$ cat config.mk
export PLATFORM = ihp-sg13g2
export DESIGN_NAME = wb_trace_buffer
export DESIGN_NICKNAME = d
export VERILOG_FILES = /design/src/rtl/wb_trace_buffer_pkg.sv /design/src/rtl/wb_trace_buffer_trace_fifo.sv /design/src/rtl/wb_trace_buffer.sv
export SDC_FILE = /design/constraint.sdc
export NUM_CORES = 1
export LEC_CHECK = 0
export BUFFER_PORTS_ARGS = -buffer_cell sg13g2_buf_2
export CAP_MARGIN = 40
export CORE_MARGIN = 35
export CORE_UTILIZATION = 40
export DETAILED_ROUTE_END_ITERATION = 8
export MAX_ROUTING_LAYER = Metal4
export PLACE_DENSITY = 0.66
export SKIP_CTS_REPAIR_TIMING = 1
export SLEW_MARGIN = 25
export SYNTH_ARGS = -nofsm -noshare
export SYNTH_HDL_FRONTEND = slang
export SYNTH_HIERARCHICAL = 1
export SYNTH_SLANG_ARGS = --single-unit
$ cat constraint.sdc
create_clock -name iw_clk -period 3.1 [get_ports iw_clk]
set_input_delay 0.465 -clock iw_clk [delete_from_list [all_inputs] [get_ports iw_clk]]
set_output_delay 0.465 -clock iw_clk [all_outputs]
set_load 0.05 [all_outputs]
$ cat src/rtl/wb_trace_buffer_pkg.sv
// Shared definitions for the retire-trace buffer: FSM state encodings and counter widths.
package wb_trace_buffer_pkg;

    typedef enum logic [1:0] {
        StIdle    = 2'd0,
        StArmed   = 2'd1,
        StCapture = 2'd2
    } trace_state_e;

    // Width of the per-retire sequence number stored with every entry.
    localparam int unsigned SEQ_W = 16;

    // Width of the optional free-running cycle counter.
    localparam int unsigned TS_W = 32;

endpackage

$ cat src/rtl/wb_trace_buffer_trace_fifo.sv
// trace_fifo: circular FIFO with show-ahead read, full/empty flags and registered occupancy.
// A push while full is ignored unless a pop happens in the same cycle.
module trace_fifo #(
    parameter int unsigned WIDTH = 8,
    parameter int unsigned DEPTH = 16,
    localparam int unsigned AW = $clog2(DEPTH)
) (
    input  logic             clk,
    input  logic             rst_n,
    input  logic             flush,
    input  logic             push,
    input  logic             pop,
    input  logic [WIDTH-1:0] wr_data,
    output logic [WIDTH-1:0] rd_data,
    output logic             full,
    output logic             empty,
    output logic [AW:0]      count
);

    logic [WIDTH-1:0] mem [DEPTH];
    logic [AW-1:0]    wr_ptr_q;
    logic [AW-1:0]    rd_ptr_q;
    logic [AW:0]      count_q;
    logic             do_push;
    logic             do_pop;

    assign full    = (count_q == (AW+1)'(DEPTH));
    assign empty   = (count_q == '0);
    assign count   = count_q;
    assign do_pop  = pop && !empty;
    // A full FIFO still accepts a push when the head leaves in the same cycle.
    assign do_push = push && (!full || do_pop);
    assign rd_data = mem[rd_ptr_q];

    // Pointer and occupancy state; flush empties the FIFO synchronously.
    always_ff @(posedge clk or negedge rst_n) begin
        if (!rst_n) begin
            wr_ptr_q <= '0;
            rd_ptr_q <= '0;
            count_q  <= '0;
        end else if (flush) begin
            wr_ptr_q <= '0;
            rd_ptr_q <= '0;
            count_q  <= '0;
        end else begin
            if (do_push) begin
                wr_ptr_q <= wr_ptr_q + AW'(1);
            end
            if (do_pop) begin
                rd_ptr_q <= rd_ptr_q + AW'(1);
            end
            case ({do_push, do_pop})
                2'b10:   count_q <= count_q + (AW+1)'(1);
                2'b01:   count_q <= count_q - (AW+1)'(1);
                default: count_q <= count_q;
            endcase
        end
    end

    // Storage array; contents are don't-care after reset so it carries no reset.
    always_ff @(posedge clk) begin
        if (do_push && !flush) begin
            mem[wr_ptr_q] <= wr_data;
        end
    end

endmodule

$ cat src/rtl/wb_trace_buffer.sv
// wb_trace_buffer: retire-trace capture buffer behind the WB stage. Arm/trigger FSM,
// sequence counter, overflow tracking and a show-ahead drain port.
// Optional feature macro TRACE_TIMESTAMP_EN adds a 32-bit cycle counter, per-entry
// timestamp storage and the or_tstamp output.
module wb_trace_buffer
    import wb_trace_buffer_pkg::*;
#(
    parameter int unsigned PC_W    = 24,
    parameter int unsigned INSTR_W = 24,
    parameter int unsigned DATA_W  = 24,
    parameter int unsigned DEPTH   = 16
) (
    input  logic                       iw_clk,
    input  logic                       iw_rst_n,
    input  logic                       iw_wb_valid,
    input  logic [PC_W-1:0]            iw_wb_pc,
    input  logic [INSTR_W-1:0]         iw_wb_instr,
    input  logic [DATA_W-1:0]          iw_wb_result,
    input  logic                       iw_arm,
    input  logic                       iw_trig_en,
    input  logic [PC_W-1:0]            iw_trig_pc,
    input  logic                       iw_clear,
    input  logic                       iw_ready,
    output logic                       or_valid,
    output logic [PC_W-1:0]            or_pc,
    output logic [INSTR_W-1:0]         or_instr,
    output logic [DATA_W-1:0]          or_result,
    output logic [SEQ_W-1:0]           or_seq,
    output logic [$clog2(DEPTH):0]     or_count,
`ifdef TRACE_TIMESTAMP_EN
    output logic [TS_W-1:0]            or_tstamp,
`endif
    output logic                       or_overflow,
    output logic [1:0]                 or_state
);

    localparam int unsigned BASE_W = PC_W + INSTR_W + DATA_W + SEQ_W;
`ifdef TRACE_TIMESTAMP_EN
    localparam int unsigned ENTRY_W = BASE_W + TS_W;
`else
    localparam int unsigned ENTRY_W = BASE_W;
`endif
    localparam int unsigned CNT_W = $clog2(DEPTH) + 1;

    trace_state_e       state_q;
    trace_state_e       state_d;
    logic               capture;
    logic [SEQ_W-1:0]   seq_q;
    logic [SEQ_W-1:0]   seq_inc;
    logic               overflow_q;
    logic [ENTRY_W-1:0] wr_entry;
    logic [ENTRY_W-1:0] rd_entry;
    logic               fifo_full;
    logic               fifo_empty;
    logic [CNT_W-1:0]   fifo_count;
    logic               pop;

    // The stored sequence number includes the retire being recorded, so the first is 1.
    assign seq_inc = seq_q + SEQ_W'(1);
    assign pop     = !fifo_empty && iw_ready;

    // FSM state register.
    always_ff @(posedge iw_clk or negedge iw_rst_n) begin
        if (!iw_rst_n) begin
            state_q <= StIdle;
        end else begin
            state_q <= state_d;
        end
    end

    // Next state and push request; clear overrides everything and discards a push.
    always_comb begin
        state_d = state_q;
        capture = 1'b0;
        case (state_q)
            StIdle: begin
                if (iw_arm) begin
                    state_d = StArmed;
                end
            end
            StArmed: begin
                if (!iw_trig_en) begin
                    state_d = StCapture;
                end else if (iw_wb_valid && (iw_wb_pc == iw_trig_pc)) begin
                    // The matching instruction is the first one captured.
                    state_d = StCapture;
                    capture = 1'b1;
                end
            end
            StCapture: begin
                capture = iw_wb_valid;
            end
            default: begin
                state_d = StIdle;
            end
        endcase
        if (iw_clear) begin
            state_d = StIdle;
            capture = 1'b0;
        end
    end

    // Retire sequence counter: counts every retire regardless of FSM state.
    always_ff @(posedge iw_clk or negedge iw_rst_n) begin
        if (!iw_rst_n) begin
            seq_q <= '0;
        end else if (iw_clear) begin
            seq_q <= '0;
        end else if (iw_wb_valid) begin
            seq_q <= seq_inc;
        end
    end

    // Sticky overflow: a capture was dropped because the FIFO was full and not draining.
    always_ff @(posedge iw_clk or negedge iw_rst_n) begin
        if (!iw_rst_n) begin
            overflow_q <= 1'b0;
        end else if (iw_clear) begin
            overflow_q <= 1'b0;
        end else if (capture && fifo_full && !pop) begin
            overflow_q <= 1'b1;
        end
    end

`ifdef TRACE_TIMESTAMP_EN
    logic [TS_W-1:0] cyc_q;

    // Free-running cycle counter, zeroed by clear.
    always_ff @(posedge iw_clk or negedge iw_rst_n) begin
        if (!iw_rst_n) begin
            cyc_q <= '0;
        end else if (iw_clear) begin
            cyc_q <= '0;
        end else begin
            cyc_q <= cyc_q + TS_W'(1);
        end
    end

    assign wr_entry = {cyc_q, seq_inc, iw_wb_result, iw_wb_instr, iw_wb_pc};
`else
    assign wr_entry = {seq_inc, iw_wb_result, iw_wb_instr, iw_wb_pc};
`endif

    trace_fifo #(
        .WIDTH (ENTRY_W),
        .DEPTH (DEPTH)
    ) u_fifo (
        .clk     (iw_clk),
        .rst_n   (iw_rst_n),
        .flush   (iw_clear),
        .push    (capture),
        .pop     (pop),
        .wr_data (wr_entry),
        .rd_data (rd_entry),
        .full    (fifo_full),
        .empty   (fifo_empty),
        .count   (fifo_count)
    );

    // Head-entry fields, forced to zero while the FIFO is empty.
    always_comb begin
        or_pc     = '0;
        or_instr  = '0;
        or_result = '0;
        or_seq    = '0;
`ifdef TRACE_TIMESTAMP_EN
        or_tstamp = '0;
`endif
        if (!fifo_empty) begin
            or_pc     = rd_entry[0 +: PC_W];
            or_instr  = rd_entry[PC_W +: INSTR_W];
            or_result = rd_entry[PC_W + INSTR_W +: DATA_W];
            or_seq    = rd_entry[PC_W + INSTR_W + DATA_W +: SEQ_W];
`ifdef TRACE_TIMESTAMP_EN
            or_tstamp = rd_entry[BASE_W +: TS_W];
`endif
        end
    end

    assign or_valid    = !fifo_empty;
    assign or_count    = fifo_count;
    assign or_overflow = overflow_q;
    assign or_state    = state_q;

endmodule

Word-level counts from Yosys, hierarchy flattened
Memories as Yosys holds them, arrays and structs flattened.
Cells that the tools add are included.
{"block": "totals", "regBits": 32, "ramBits": 1408, "input_bits": 103, "output_inout_bits": 97, "elab_cells": 66, "mem_count": 1}
{"memory": "u_fifo.mem", "depth": 16, "width": 88, "read_ports": 1, "rd_ports_with_merged_regs": 0, "wr": 1, "line_no": "wb_trace_buffer_trace_fifo.sv:20", "source": "logic [WIDTH-1:0] mem [DEPTH];"}
{"block": "classes", "n_addsub": 5, "n_eq_ne": 9, "mux": 25, "reduce_logical": 20}
{"cell": "$mux W24", "count": 3}
{"cell": "$mux W16", "count": 3}
{"cell": "$eq A24 B24 Y1", "count": 1}
{"cell": "$add A16 B1 Y16 const B", "count": 1}
{"cell": "$mux W4", "count": 4}
{"cell": "$pmux W5 S2", "count": 1}
{"cell": "$add A4 B1 Y4 const B", "count": 2}
{"cell": "$mux W2", "count": 4}
{"cell": "$reduce_bool A2 Y1", "count": 4}
{"cell": "$logic_and A1 B1 Y1", "count": 7}
{"cell": "$mux W1", "count": 7}
{"cell": "$pmux W2 S3", "count": 1}
{"cell": "$add A5 B1 Y5 const B", "count": 1}
{"cell": "$eq A5 B5 Y1 const B", "count": 1}
{"cell": "$logic_not A5 Y1", "count": 1}
{"cell": "$mux W5", "count": 1}
{"cell": "$sub A5 B1 Y5 const B", "count": 1}
{"cell": "$eq A2 B1 Y1 const B", "count": 2}
{"cell": "$eq A2 B2 Y1 const B", "count": 2}
{"cell": "$logic_not A1 Y1", "count": 4}
{"cell": "$ne A4 B4 Y1 const B", "count": 1}
{"cell": "$ne A3 B3 Y1 const B", "count": 1}
{"cell": "$reduce_and A3 Y1", "count": 1}
{"cell": "$reduce_bool A3 Y1", "count": 1}
{"cell": "4 further kinds", "count": 4}

Longest topological paths before layout
Gate-level depths: netlist of the first run.
{"block": "depth", "ltp_word": 10, "ltp_mapped": 17, "mapped_depth_nobuf": 10}

Modules after synthesis
The synthesis of the first run kept the hierarchy.
{"mod": "trace_fifo", "instances": 1, "cells_per_inst": 3908, "area_per_inst_um2": 119173.0, "seq_area_each_um2": 69613.1}
{"mod": "wb_trace_buffer", "instances": 1, "cells_per_inst": 273, "area_per_inst_um2": 3530.8, "seq_area_each_um2": 930.8}

Worst setup path before layout of the first run
Ideal clock, no wire load.
{"block": "synth_path", "path_kind": "input to register", "start": "input iw_wb_pc[8]", "end": "memory u_fifo/mem[0][0] (netlist name)", "setup_time_ns": 0.122, "arrival_time_ns": 2.169, "required_ns": 2.978, "slack_ns": 0.809, "path_stages": 15, "n_path_buf": 6, "path_cell_list": "xnor2_1 -> nand4_1 -> nor4_1 -> nand4_1 -> o21ai_1 -> buf_4 -> nand2b_1 -> buf_2 -> or4_1 -> buf_8 -> nor3_2 -> buf_16 -> buf_16 -> buf_16 -> mux2_1"}
{"block": "synth_between", "elab_chain_cells": 10}
{"element": "start, declared", "line_no": "wb_trace_buffer.sv:16", "source": "input logic [PC_W-1:0] iw_wb_pc,"}
{"element": "$eq A24 B24 Y1", "line_no": "wb_trace_buffer.sv:84", "source": "end else if (iw_wb_valid && (iw_wb_pc == iw_trig_pc)) begin"}
{"element": "$logic_and A1 B1 Y1", "line_no": "wb_trace_buffer.sv:84"}
{"element": "$mux W1", "line_no": "wb_trace_buffer.sv:84"}
{"element": "$mux W1", "line_no": "wb_trace_buffer.sv:82", "source": "if (!iw_trig_en) begin"}
{"element": "$pmux W1 S2", "line_no": "wb_trace_buffer.sv:75", "source": "case (state_q)"}
{"element": "$mux W1", "line_no": "wb_trace_buffer.sv:97", "source": "if (iw_clear) begin"}
{"element": "net capture", "line_no": "wb_trace_buffer.sv:47", "source": "logic capture;"}
{"element": "$logic_and A1 B1 Y1", "line_no": "wb_trace_buffer_trace_fifo.sv:32", "source": "assign do_push = push && (!full || do_pop);"}
{"element": "$logic_and A1 B1 Y1", "line_no": "wb_trace_buffer_trace_fifo.sv:62", "source": "if (do_push && !flush) begin"}
{"element": "$mux W1", "line_no": "wb_trace_buffer_trace_fifo.sv:62"}
{"element": "$mux W1 (not written as such)", "line_no": "wb_trace_buffer_trace_fifo.sv:63", "source": "mem[wr_ptr_q] <= wr_data;"}
{"element": "end, declared", "line_no": "wb_trace_buffer_trace_fifo.sv:20"}
The timed path passes the listed nets, and every way through them passes these cells.

Worst setup path in the final report of the first run
{"block": "layout_path", "start": "register u_fifo.rd_ptr_q[2]", "end": "output or_instr[6]"}
{"block": "layout_between", "elab_chain_cells": 2}
{"element": "start, declared", "line_no": "wb_trace_buffer_trace_fifo.sv:22", "source": "logic [AW-1:0] rd_ptr_q;"}
{"element": "start signal, assigned", "line_no": "wb_trace_buffer_trace_fifo.sv:50", "source": "rd_ptr_q <= rd_ptr_q + AW'(1);"}
{"element": "$mem_v2 Z16 W88"}
{"element": "net rd_entry[30]", "line_no": "wb_trace_buffer.sv:52", "source": "logic [ENTRY_W-1:0] rd_entry;"}
{"element": "$mux W24", "line_no": "wb_trace_buffer.sv:169", "source": "if (!fifo_empty) begin"}
{"element": "end, declared", "line_no": "wb_trace_buffer.sv:26", "source": "output logic [INSTR_W-1:0] or_instr,"}
The timed path passes the listed nets, and every way through them passes these cells.

==> qor.csv, run 1 <==
metric,value,unit
status,finished with violations,
max-slew violations,0,
Worst Setup Start Kind,flip-flop,
GR peak layer,Metal2,
Yosys warning count,4,
Sum Neg Setup Slack,0,ns
routing usage on Metal4,0.0922,%
via density per instance,5.94,
Netlist Area Pre-Place,123000,µm²
Post-DP HPWL,175,mm
Metal4 wire len,1.78,mm
Net Sw Frac,14.7,%
average size of a mapped cell,29.3,µm²
antenna violations before repair,2,
"Seq/Total Area, Yosys",57.5,%
sequential share of power,58.3,%
Least-Margin Pin Slew,0.513,ns
fin nets,6306,
largest net degree at the start of global routing,17,
CTS Sinks,1440,
share of cells above drive strength 1,12.4,%
switching pwr,6450,µW
Std-Cell Rows,145,
xor/xnor cell area share of the yosys netlist,0.781,%
combinational share of power,2.7,%
post-route cell area,147000,µm²
IO Pins,200,
Final WS setup,0.263,ns
"Max FO, Critical Path",8,
Tcrit/Tclk final,91.5,%
final hold vios,0,
largest area contributor in the netlist,dfrbpq_1,
Metal3 usage in global routing,12.9,%
combinational family with the most area after synthesis,multiplexers,
compound-gate portion of the synthesized area,0.335,%
Place WS,-0.111,ns
area grow syn2layout,19.8,%
drt total wl,233,mm
first-pass GRT wire length,343,mm
Syn Inst Count,4181,
mux cell area share after synthesis,34.2,%
CP required,2.63,ns
Fin Hold WS,0.224,ns
final core utilization,48.5,%
Lkg Pwr,10.9,µW
post-synth top area share,57.5,%
DRC,0,
Clk pwr share,39.0,%
routability-driven placement congestion ratio,0.620,
WHS Path Cells,3,
max cap viols,0,
worst skew pair latency,0.44,ns
DR WL Metal3,108,mm
Synth cell types,33,
CTS tree,done,
most common flop cell mapped by yosys,dfrbpq_1,
peak supply drop,4760,µV
R2R depth,11,
Worst setup EP type,output port,
clk root buf,buf_16,
RSZ-0062 raised after global routing,true,
Num CTS Buffers,229,
Int Pwr,37300,µW
GRT Metal2 Usage,17.7,%
slew margin rel.,79.5,%
Via Count,36923,
core area,303000,µm²
Metal2 WL,123,mm
Starting Density,40.5,%
min cycle time layout,2.84,ns
setup violators final,0,
clk slew on worst S/H paths,0.02,ns
Yosys reg bits,1440,
synth top area cells,"dfrbpq_1 57%, mux2_1 21%, mux4_1 13%",
DR iter-0 viols,1300,
GRT Total Usage,10.4,%
max-fanout violation count,1,
Die H,624,µm
Arrival @ worst endpoint,2.37,ns
# Taps,0,
total grt overflow,0,
critical path class,reg2out,
clk_skew,0.0176,ns
vias in the first global route,42250,
# port buffers,199,
die area,389000,µm²
H-tree depth,5,
"antenna viol nets, final",0,
CTS Buffer Depth,4,
DP Area,136000,µm²
failing checks,fanout limit,
post-synthesis simple-gate area fraction,2.07,%
wire per inst,37.4,µm
Die W,624,µm
Fmax,353,MHz
1st-pass router iterations,4,
min-delay worst type,in2reg,
PD cells,298,nW/µm²
-- through the flow --
stage	instances	power (µW)
floorplan	5588	26600
global placement	5972	26900
detailed placement	5972	26900
CTS	6213	43900
global route	6213	44700
finish	6215	43800
-- Yosys cell counts (2+ instances only) --
| master | count |
|---|---|
| dfrbpq_1 | 1440 |
| mux2_1 | 1437 |
| mux4_1 | 418 |
| buf_1 | 238 |
| nor2b_1 | 98 |
| buf_4 | 92 |
| buf_8 | 74 |
| nor2_1 | 58 |
| buf_2 | 56 |
| xnor2_1 | 42 |
| nand2_1 | 41 |
| xor2_1 | 24 |
| buf_16 | 19 |
| nand2b_1 | 18 |
| o21ai_1 | 17 |
| nand4_1 | 15 |
| a21oi_1 | 14 |
| nand3_1 | 13 |
| nor3_1 | 13 |
| a22oi_1 | 12 |
| inv_1 | 12 |
| nor4_1 | 5 |
| nor2_2 | 4 |
| nor3_2 | 4 |
| and2_1 | 3 |
| and4_1 | 2 |
| nand2_2 | 2 |
| nand3b_1 | 2 |
| nor4_2 | 2 |
| or2_1 | 2 |
| or4_1 | 2 |
-- final cells by class --
type	instances	area, µm²
flip-flops and latches	1440	70500
fillers	15912	156000
diodes	2	10.9
repair buffers	863	9350
multi-input cells	2249	45900
clock buffers	241	10900
tie cells	1408	10200
inverters	12	67.1
-- power groups by stage --
stage	registers (µW)	clock network [µW]	logic (µW)
2_1_floorplan	25700	0	865
4_1_cts	25500	17200	1180
3_5_place_dp	25700	0	1170
6_report	25500	17100	1190
5_1_grt	25500	17800	1320
3_3_place_gp	25700	0	1170
-- metal layers --
layer,share of wire (%),up-vias
Metal2,53,17150
Metal3,46,181
Metal5,0,-
Metal1,-,19592
Metal4,0.76,0
-- worst max-delay path, cell delays in order, from the launching register on --
cell      delay (ns)
dfrbpq_1        0.38
buf_8           0.18
buf_1           0.30
buf_2           0.23
mux4_1          0.26
mux2_1          0.13
nand2_1         0.05
o21ai_1         0.14
nor2b_1         0.12
buf_2           0.14
-- kinds of logic after synthesis --
kind of cell,count (synthesis)
simple gates,285
xor+xnor,66
mux,1855
compound gates,43
other cells,1
flops,1440
buf+inv,491
-- flip-flops by register name, summed over array words and instances, names as in the netlist --
name,cells
u_fifo/mem,1408
seq_q,16
u_fifo/count,5
u_fifo/rd_ptr_q,4
u_fifo/wr_ptr_q,4
or_state,2
or_overflow,1
-- worst paths after layout --
| path | start | end | slack, ns |
|---|---|---|---|
| worst max-delay path | u_fifo/rd_ptr_q[2] | or_instr[6] | 0.26 |
| worst min-delay path | iw_arm | or_state[0] | 0.22 |
| worst max register to register | or_state[1] | u_fifo/mem[13][41] | 0.74 |
| worst min register to register | u_fifo/mem[1][50] | u_fifo/mem[1][50] | 0.31 |
| max in group asynchronous | iw_rst_n | or_state[0] | 2.12 |
| min in group asynchronous | iw_rst_n | u_fifo/count[3] | 0.25 |
-- cells in the final DEF, fill, tap and decap left out, types with 13 or more instances in the layout --
cell,instances
dfrbpq_1,1438
mux2_1,1437
tiehi,1408
mux4_1,418
buf_1,354
buf_2,320
buf_16,249
buf_8,98
nor2b_1,97
buf_4,83
nor2_1,57
xnor2_1,42
nand2_1,41
xor2_1,24
nand2b_1,18
o21ai_1,17
nand4_1,15
nand3_1,13
a21oi_1,13
(Power assumes the default switching activity.)
==> run 2, diff against run 1 <==
Settings changed: SYNTH_HIERARCHICAL 1 to default.
==> qor.csv, run 2 <==
metric,value,unit
most frequent cells in the layout,"1538 x mux2_1, 1439 x dfrbpq_1, 1408 x tiehi, 399 x buf_1, 347 x mux4_1",
wire per inst,36.7,µm
Via Count,38134,
failing checks,fanout limit,
GRT Total Usage,10.6,%
CTS tree,done,
via density per instance,5.91,
"Max FO, Critical Path",8,
PD cells,313,nW/µm²
max cap viols,0,
Syn Inst Count,4352,
Worst setup EP type,output port,
antenna violations before repair,4,
status,finished with violations,
Synth cell types,32,
cells along the critical path,"buf_8, buf_2, buf_4, buf_2, buf_1, mux4_1, mux4_1, and2_1, buf_2",
Die W,625,µm
slowest CP cell,dfrbpq_1,
Post-DP HPWL,179,mm
critical path class,reg2out,
Final WS setup,0.279,ns
Worst Setup Start Kind,flip-flop,
Fmax,355,MHz
DR iter-0 viols,1331,
worst skew pair latency,0.45,ns
Starting Density,40.2,%
Reg with most FFs,u_fifo.mem,
min-delay worst type,in2reg,
filler cell count,15954,
most common flop cell mapped by yosys,dfrbpq_1,
CP required,2.63,ns
max-fanout violation count,1,
post-synth top area share,57.2,%
share of cells above drive strength 1,12.7,%
total instance count after detailed placement,6207,
RSZ-0062 raised after global routing,true,
die area,391000,µm²
slew margin rel.,76.1,%
CP dominant cell by count,buf_2,
Least-Margin Pin Slew,0.600,ns
max reg flops,1408,
final core utilization,49.3,%
total grt overflow,0,
Tcrit/Tclk final,91.0,%
Post-synth top cells,"1538 x mux2_1, 1440 x dfrbpq_1, 347 x mux4_1",
min cycle time layout,2.82,ns
max-slew violations,0,
"Seq/Total Area, Yosys",57.2,%
clk slew on worst S/H paths,0.02,ns
# port buffers,199,
"most common cell after layout, fill and taps aside",mux2_1,
Std-Cell Rows,146,
Lkg Pwr,10.9,µW
PnR Total Power,47300,µW
setup violators final,0,
DRC,0,
Final Non-Filler Cells,6451,
Fin Hold WS,0.220,ns
first-pass GRT wire length,349,mm
area grow syn2layout,22.6,%
final hold vios,0,
IO Pins,200,
drt total wl,237,mm
core area,306000,µm²
routability-driven placement congestion ratio,0.604,
"count leader, synth",mux2_1,
Die H,625,µm
average size of a mapped cell,28.3,µm²
1st-pass router iterations,4,
fin nets,6541,
Netlist Area Pre-Place,123000,µm²
area of the multi-input gates,46300,µm²
CTS Sinks,1440,
clk root buf,buf_16,
Seq. cell area,70500,µm²
synth top area cells,"dfrbpq_1 57%, mux2_1 23%, mux4_1 11%",
Arrival @ worst endpoint,2.36,ns
"antenna viol nets, final",0,
largest net degree at the start of global routing,17,
largest area contributor in the netlist,dfrbpq_1,
max incr delay on CP,0.27,ns
# Taps,0,
clk_skew,0.0240,ns
Yosys reg bits,1440,
vias in the first global route,43370,
CTS Buffer Depth,4,
Num CTS Buffers,229,
H-tree depth,5,
Place WS,-0.0903,ns
peak supply drop,6440,µV
Yosys warning count,1,
[run 2: changes by cell type after synthesis, sizes merged, moves of 6 or more]
cell,before,now
a21oi,14,33
a22oi,12,59
nand4,15,9
nand2b,18,51
nor2b,98,7
a221oi,0,10
mux2,1437,1538
nand2,43,51
and2,3,63
nor3,17,40
buf,479,506
mux4,418,347
xnor2,42,31
o21ai,17,38
[run 2: per-stage QoR]
stage               area [µm²]  TNS, ns
global placement        140000        0
floorplan               133000        0
CTS                     151000   -0.789
finish                  151000        0
global route            151000   -0.115
detailed placement      140000   -0.602
[run 2: worst paths after layout]
path | startpoint | endpoint | slack, ns | cells after the start
worst max-delay path | u_fifo.rd_ptr_q[0] | or_result[9] | 0.28 | 9
max in group asynchronous | iw_rst_n | u_fifo.rd_ptr_q[3] | 2.18 | 3
worst min-delay path | iw_wb_result[3] | u_fifo.mem[2][51] | 0.22 | 2
worst max register to register | seq_q[1] | u_fifo.mem[12][87] | 0.75 | 9
worst min register to register | or_state[1] | or_state[0] | 0.30 | 1
min in group asynchronous | iw_rst_n | seq_q[8] | 0.37 | 1
[run 2: cell type report]
class | instances | area share, %
flip-flops and latches | 1440 | 46.7
multi-input cells | 2397 | 30.6
repair buffers | 954 | 8.62
clock buffers | 241 | 7.24
tie cells | 1408 | 6.77
inverters | 8 | 0.0288
diodes | 3 | 0.0108
[run 2: cell families (layout without fill, tap and decap cells)]
| logic type | Yosys count | count (layout) | synth area share, % |
|---|---|---|---|
| buf+inv | 514 | 1203 | 5.21 |
| flops | 1440 | 1440 | 57.2 |
| xor+xnor | 54 | 54 | 0.636 |
| other cells | 1 | 1411 | 0.00589 |
| mux | 1885 | 1885 | 33.4 |
| simple gates | 318 | 318 | 2.37 |
| compound gates | 140 | 140 | 1.16 |
[run 2: layer usage]
layer	track usage [%]	share of wire, %	wire [µm]	up-vias
Metal4	0	0.53	1260	0
Metal1	-	-	-	20241
Metal5	-	0	0	-
Metal3	13.0	46	108000	221
Metal2	18.2	54	128000	17672
[run 2: report_power, final]
part | switching (µW) | internal [µW]
combinational | 2530 | 1990
clock | 5720 | 11300
sequential | 135 | 25600
[run 2: critical path, delay by kind of cell, from the launching register on]
family	cells	cell delay (ns)
and+or+nand+nor	1	0.10
buffers and inverters	6	1.12
DFF	1	0.27
muxes	2	0.43
